## src/rtl/xor_descrambler_pkg.sv

```systemverilog
// Shared definitions for the PRBS7 XOR scrambler/descrambler path:
// polynomial taps, datapath widths and FSM state encoding.
package xor_descrambler_pkg;

  localparam int unsigned LFSR_W = 7;
  localparam int unsigned SYM_W  = 3;
  localparam int unsigned DROP_W = 8;

  // x^7 + x^6 + 1 expressed as zero-based register taps
  localparam int unsigned TAP_HI = 6;
  localparam int unsigned TAP_LO = 5;

  typedef enum logic {
    IDLE = 1'b0,
    RUN  = 1'b1
  } state_t;

  typedef logic [LFSR_W-1:0] lfsr_t;
  typedef logic [SYM_W-1:0]  sym_t;
  typedef logic [DROP_W-1:0] drop_t;

  function automatic logic lfsr_fb(input lfsr_t s);
    return s[TAP_HI] ^ s[TAP_LO];
  endfunction

  function automatic lfsr_t lfsr_step(input lfsr_t s);
    return {s[LFSR_W-2:0], lfsr_fb(s)};
  endfunction

endpackage

```

## src/rtl/xor_descrambler_prbs7_step3.sv

```systemverilog
// Advances a PRBS7 state by one symbol's worth of steps, returning the
// feedback bits as keystream (k[0] = first step) and the advanced state.
module prbs7_step3
  import xor_descrambler_pkg::*;
(
  input  logic [6:0] s,
  output logic [2:0] k,
  output logic [6:0] s_next
);

  lfsr_t cur;

  always_comb begin
    cur = s;
    k   = '0;
    for (int unsigned i = 0; i < SYM_W; i++) begin
      k[i] = lfsr_fb(cur);
      cur  = lfsr_step(cur);
    end
    s_next = cur;
  end

endmodule

```

## src/rtl/xor_descrambler.sv

```systemverilog
// Receive-side PRBS7 descrambler: reseeds on start-of-frame, strips the
// keystream from each in-frame symbol and counts out-of-frame drops.
module xor_descrambler
  import xor_descrambler_pkg::*;
#(
  parameter logic [6:0] SEED = 7'h7F
) (
  input  logic       clk,
  input  logic       rst_n,
  input  logic       in_valid,
  output logic       in_ready,
  input  logic [2:0] in_data,
  input  logic       in_sof,
  input  logic       in_eof,
  output logic       out_valid,
  input  logic       out_ready,
  output logic [2:0] out_data,
  output logic       out_sof,
  output logic       out_eof,
  output logic       locked,
  output logic [7:0] drop_cnt
);

  state_t state;
  lfsr_t  lfsr;
  lfsr_t  step_src;
  lfsr_t  step_next;
  sym_t   key;
  logic   accept;
  logic   forward;
  logic   drop;

  assign in_ready = !out_valid || out_ready;
  assign accept   = in_valid && in_ready;
  assign forward  = accept && (in_sof || (state == RUN));
  assign drop     = accept && !in_sof && (state == IDLE);
  assign locked   = (state == RUN);

  // A start-of-frame symbol draws its keystream from SEED, not the live state
  assign step_src = in_sof ? SEED : lfsr;

  prbs7_step3 u_step (
    .s      (step_src),
    .k      (key),
    .s_next (step_next)
  );

  always_ff @(posedge clk or negedge rst_n) begin
    if (!rst_n) begin
      state     <= IDLE;
      lfsr      <= SEED;
      out_valid <= 1'b0;
      out_data  <= '0;
      out_sof   <= 1'b0;
      out_eof   <= 1'b0;
    end else begin
      if (forward) begin
        lfsr      <= step_next;
        out_valid <= 1'b1;
        out_data  <= in_data ^ key;
        out_sof   <= in_sof;
        out_eof   <= in_eof;
        state     <= in_eof ? IDLE : RUN;
      end else if (out_ready) begin
        out_valid <= 1'b0;
      end
    end
  end

  always_ff @(posedge clk or negedge rst_n) begin
    if (!rst_n) begin
      drop_cnt <= '0;
    end else if (drop && (drop_cnt != '1)) begin
      drop_cnt <= drop_cnt + 8'd1;
    end
  end

  seed_nonzero: assert property (@(posedge clk) SEED != '0)
    else $error("xor_descrambler: SEED must be nonzero");

endmodule

```

## config.mk

```make
export PLATFORM = asap7
export DESIGN_NAME = xor_descrambler
export DESIGN_NICKNAME = d
export VERILOG_FILES = /design/src/rtl/xor_descrambler_pkg.sv /design/src/rtl/xor_descrambler_prbs7_step3.sv /design/src/rtl/xor_descrambler.sv
export SDC_FILE = /design/constraint.sdc
export NUM_CORES = 1
export LEC_CHECK = 0
export BUFFER_PORTS_ARGS = -buffer_cell BUFx2_ASAP7_75t_R
export CAP_MARGIN = 5
export CORE_ASPECT_RATIO = 1.25
export CORE_UTILIZATION = 23
export CORNER = TC
export DETAILED_ROUTE_END_ITERATION = 8
export GPL_TIMING_DRIVEN = 0
export HOLD_SLACK_MARGIN = 2.0
export PLACE_DENSITY = 0.49
export RECOVER_POWER = 100
export SYNTH_ARGS = -nofsm -noshare
export SYNTH_HDL_FRONTEND = slang
export SYNTH_SLANG_ARGS = --single-unit
```

## constraint.sdc

```tcl
# times in ps, capacitances in fF
create_clock -name clk -period 240 [get_ports clk]
set_clock_uncertainty 10 [all_clocks]
set_input_delay 0 -clock clk [delete_from_list [all_inputs] [get_ports clk]]
set_output_delay 0 -clock clk [all_outputs]
set_load 1 [all_outputs]
```

==> flow_summary_export.csv <==
group,metric,value,unit
clocking,numClockSinks,22,
layout,final_cells,256,
global_route,grt_pass1_wl,530,um
clocking,cts-root-buf,"BUFx2",
floorplanning,core_area,68.4,um2
setup_path,cp.required,268,ps
timing,slew_headroom,0.651,
outcome,violations,"negative setup slack",
floorplanning,rows,34,
timing,rsz0062_at_grt,"yes",
global_route,grt_max_degree,23,
outcome,status,"finished, violations left",
drt,drt_iter0_drc,9,
synth,seq_area_frac_synth,0.517,
drt,drc,0,
drt,wl_m2,129,um
floorplanning,die_y,11.4,um
timing,min_period,249,ps
drt,avgRoutedWirePerCell,1.25,um
drt,m4_length,25,um
layout,fin_nets,198,
layout,layout-drive-gt1-share,0.463,
global_route,overflow,0,
power_and_ir_drop,p_total,0.431,mW
clocking,clk_pin_slew_worst_paths,39,ps
layout,antenna_cells,0,
power_and_ir_drop,vdd_drop_max,3.07,mV
drt,antenna_left,0,
layout,postLayoutCoreUtil,0.346,
timing,hold_viol_final,0,
timing,slew_violations,0,
placed_design,dpl-instance-area,20.8,um2
timing,whs,10.8,ps
drt,first_pass_iters,3,
drt,m3_length,157,um
setup_path,path_max_fanout,5,
floorplanning,die_w,9.49,um
timing,setup_viol,3,
timing,worst_slew_pin_slew,112,ps
power_and_ir_drop,p_leak,15.8,nW
timing,setup_tns,-24.2,ps
clocking,cts_buffers,3,
placed_design,port_buffers,24,
min_path,hold_class,"primary input to async pin",
clocking,clockBufferDepth,2,
global_route,grt_pass1_vias,1166,
synth,avgSynthCellArea,0.151,um2
floorplanning,boundaryPins,25,
placed_design,gp_congestion,0.552,
synth,netlist-cell-type-count,22,
synth,ys_warn_count,1,
global_route,track_usage,0.0386,
synth,netlist_area,16.1,um2
setup_path,start_kind,"flip-flop",
setup_path,critical_path.endpoint,"drop_cnt[6]$_DFFE_PN0P_",
synth,netlist_instances,107,
setup_path,worstRegToRegCells,5,
setup_path,cp_data_arrival_time,276,ps
setup_path,regToRegStartpoint,"drop_cnt[1]$_DFFE_PN0P_",
job,maxCapViolations,0,
setup_path,reg2reg_slack,-9,ps
setup_path,crit_path_start,"drop_cnt[1]$_DFFE_PN0P_",
timing,fin_crit_sh,1.04,
drt,vias,1204,
floorplanning,fp.dieArea,108,um2
clocking,cts_tree,"built",
setup_path,criticalPathCategory,"flip-flop to flip-flop",
clocking,clk_latency,49,ps
placed_design,dp.cells,220,
timing,fmax,4.02,GHz
layout,final_area,23.7,um2
setup_path,r2r_end,"drop_cnt[6]$_DFFE_PN0P_",
drt,wirelength,321,um
floorplanning,start_util,0.236,
timing,postLayoutSetupSlackWorst,-8.62,ps
setup_path,end_kind,"flip-flop",
drt,avgViaCountPerCell,4.70,
power_and_ir_drop,power_density,18200,nW/um2
layout,syn2layout_area_growth,46.8,%
placed_design,hpwl,233,um
placed_design,place_ws,-32.2,ps
clocking,cts_max_level,1,
synth,synth-seq-cells,22,
==> logic make-up after synthesis <==
logic type | synth area share
simple gates | 0.187
other cells | 0.00271
xor+xnor | 0.0804
compound gates | 0.151
flops | 0.517
buf+inv | 0.0623
==> state kept, by name (all words and copies together) (netlist names) <==
register	count
locked	1
out_sof	1
drop_cnt	8
out_eof	1
lfsr	7
out_valid	1
out_data	3
==> Yosys cell counts <==
library cell	n	area share
NOR3x1	1	0.0099
OAI22x1	1	0.0090
OR2x2	2	0.011
XOR2x2	6	0.060
NAND2x1	5	0.027
AND2x2	6	0.033
OA21x2	7	0.044
AO21x1	6	0.033
NOR2x1	6	0.033
TIEHIx1	1	0.0027
OR3x1	4	0.022
OR4x1	4	0.025
DFFASRHQNx1	22	0.52
AO32x1	1	0.0072
XNOR2x2	1	0.0099
BUFx3	1	0.0054
BUFx2	3	0.014
AOI21x1	5	0.036
AND3x1	5	0.027
OAI21x1	3	0.022
INVx1	16	0.043
XNOR2x1	1	0.011
==> layout by cell type (no fill, tap or decap), drive strengths merged <==
cell,n
AND2,6
INV,16
AO32,1
NOR3,1
AOI21,5
OAI21,3
OR4,4
BUF,64
TIEHI,22
DFFASRHQN,22
OAI22,1
OA21,7
AND3,5
OR2,2
XNOR2,2
NOR2,6
AO21,6
NAND2,5
OR3,4
XOR2,6
==> layout make-up <==
type | instances | area (um2)
Buffer | 2 | 0.146
Clock buffer | 4 | 0.394
Fill cell | 355 | 44.7
Inverter | 16 | 0.700
Multi-Input combinational cell | 64 | 6.77
Sequential cell | 22 | 8.34
Tap cell | 68 | 1.98
Tie cell | 22 | 0.962
Timing Repair Buffer | 58 | 4.40
==> worst min-delay path by stage <==
stage	start	end	slack (ps)	depth (start not counted)
floorplan	rst_n	lfsr[0]$_DFFE_PN1P_	-37	0
global placement	in_eof	locked$_DFFE_PN0P_	6	2
detailed placement	in_eof	locked$_DFFE_PN0P_	6	2
CTS	in_data[2]	out_data[2]$_DFFE_PN0P_	11	5
global route	in_data[1]	out_data[1]$_DFFE_PN0P_	10	5
finish	rst_n	drop_cnt[0]$_DFFE_PN0P_	11	5
==> metal layers <==
| metal | vias up | global-route usage | part of all wire |
|---|---|---|---|
| M3 | 44 | 0.0784 | 0.49 |
| M5 | 0 | 0.00841 | 0.025 |
| M6 | 0 | 0 | 0 |
| M1 | 481 | - | - |
| M2 | 670 | 0.0832 | 0.40 |
| M4 | 9 | 0.0177 | 0.078 |
| M7 | - | 0 | 0 |
==> worst max-delay path: stages (launching register included) <==
cell	delay, ps
DFFASRHQNx1	70
OR4x1	46
OR4x1	53
BUFx3	26
OAI21x1	11
AND2x2	21
==> report_power, final <==
group / leakage (nW) / total (mW) / switching [mW] / internal, mW
logic: 11.4 / 0.195 / 0.0812 / 0.114
registers: 4.01 / 0.177 / 0.0277 / 0.149
clock network: 0.443 / 0.0596 / 0.0327 / 0.0269
total: 15.8 / 0.431 / 0.142 / 0.290
==> what timing repair did <==
item / in CTS / in global routing
setup buffers: 7 / 4
cloned: 0 / 0
endpoints found under the setup margin: 7 / 7
gates resized for setup: 1 / 2
pin swaps: 3 / 5
hold buffers: 23 / 0
endpoints found under the hold margin: 32 / 0
Note: power is estimated with default switching activity, not from simulation.
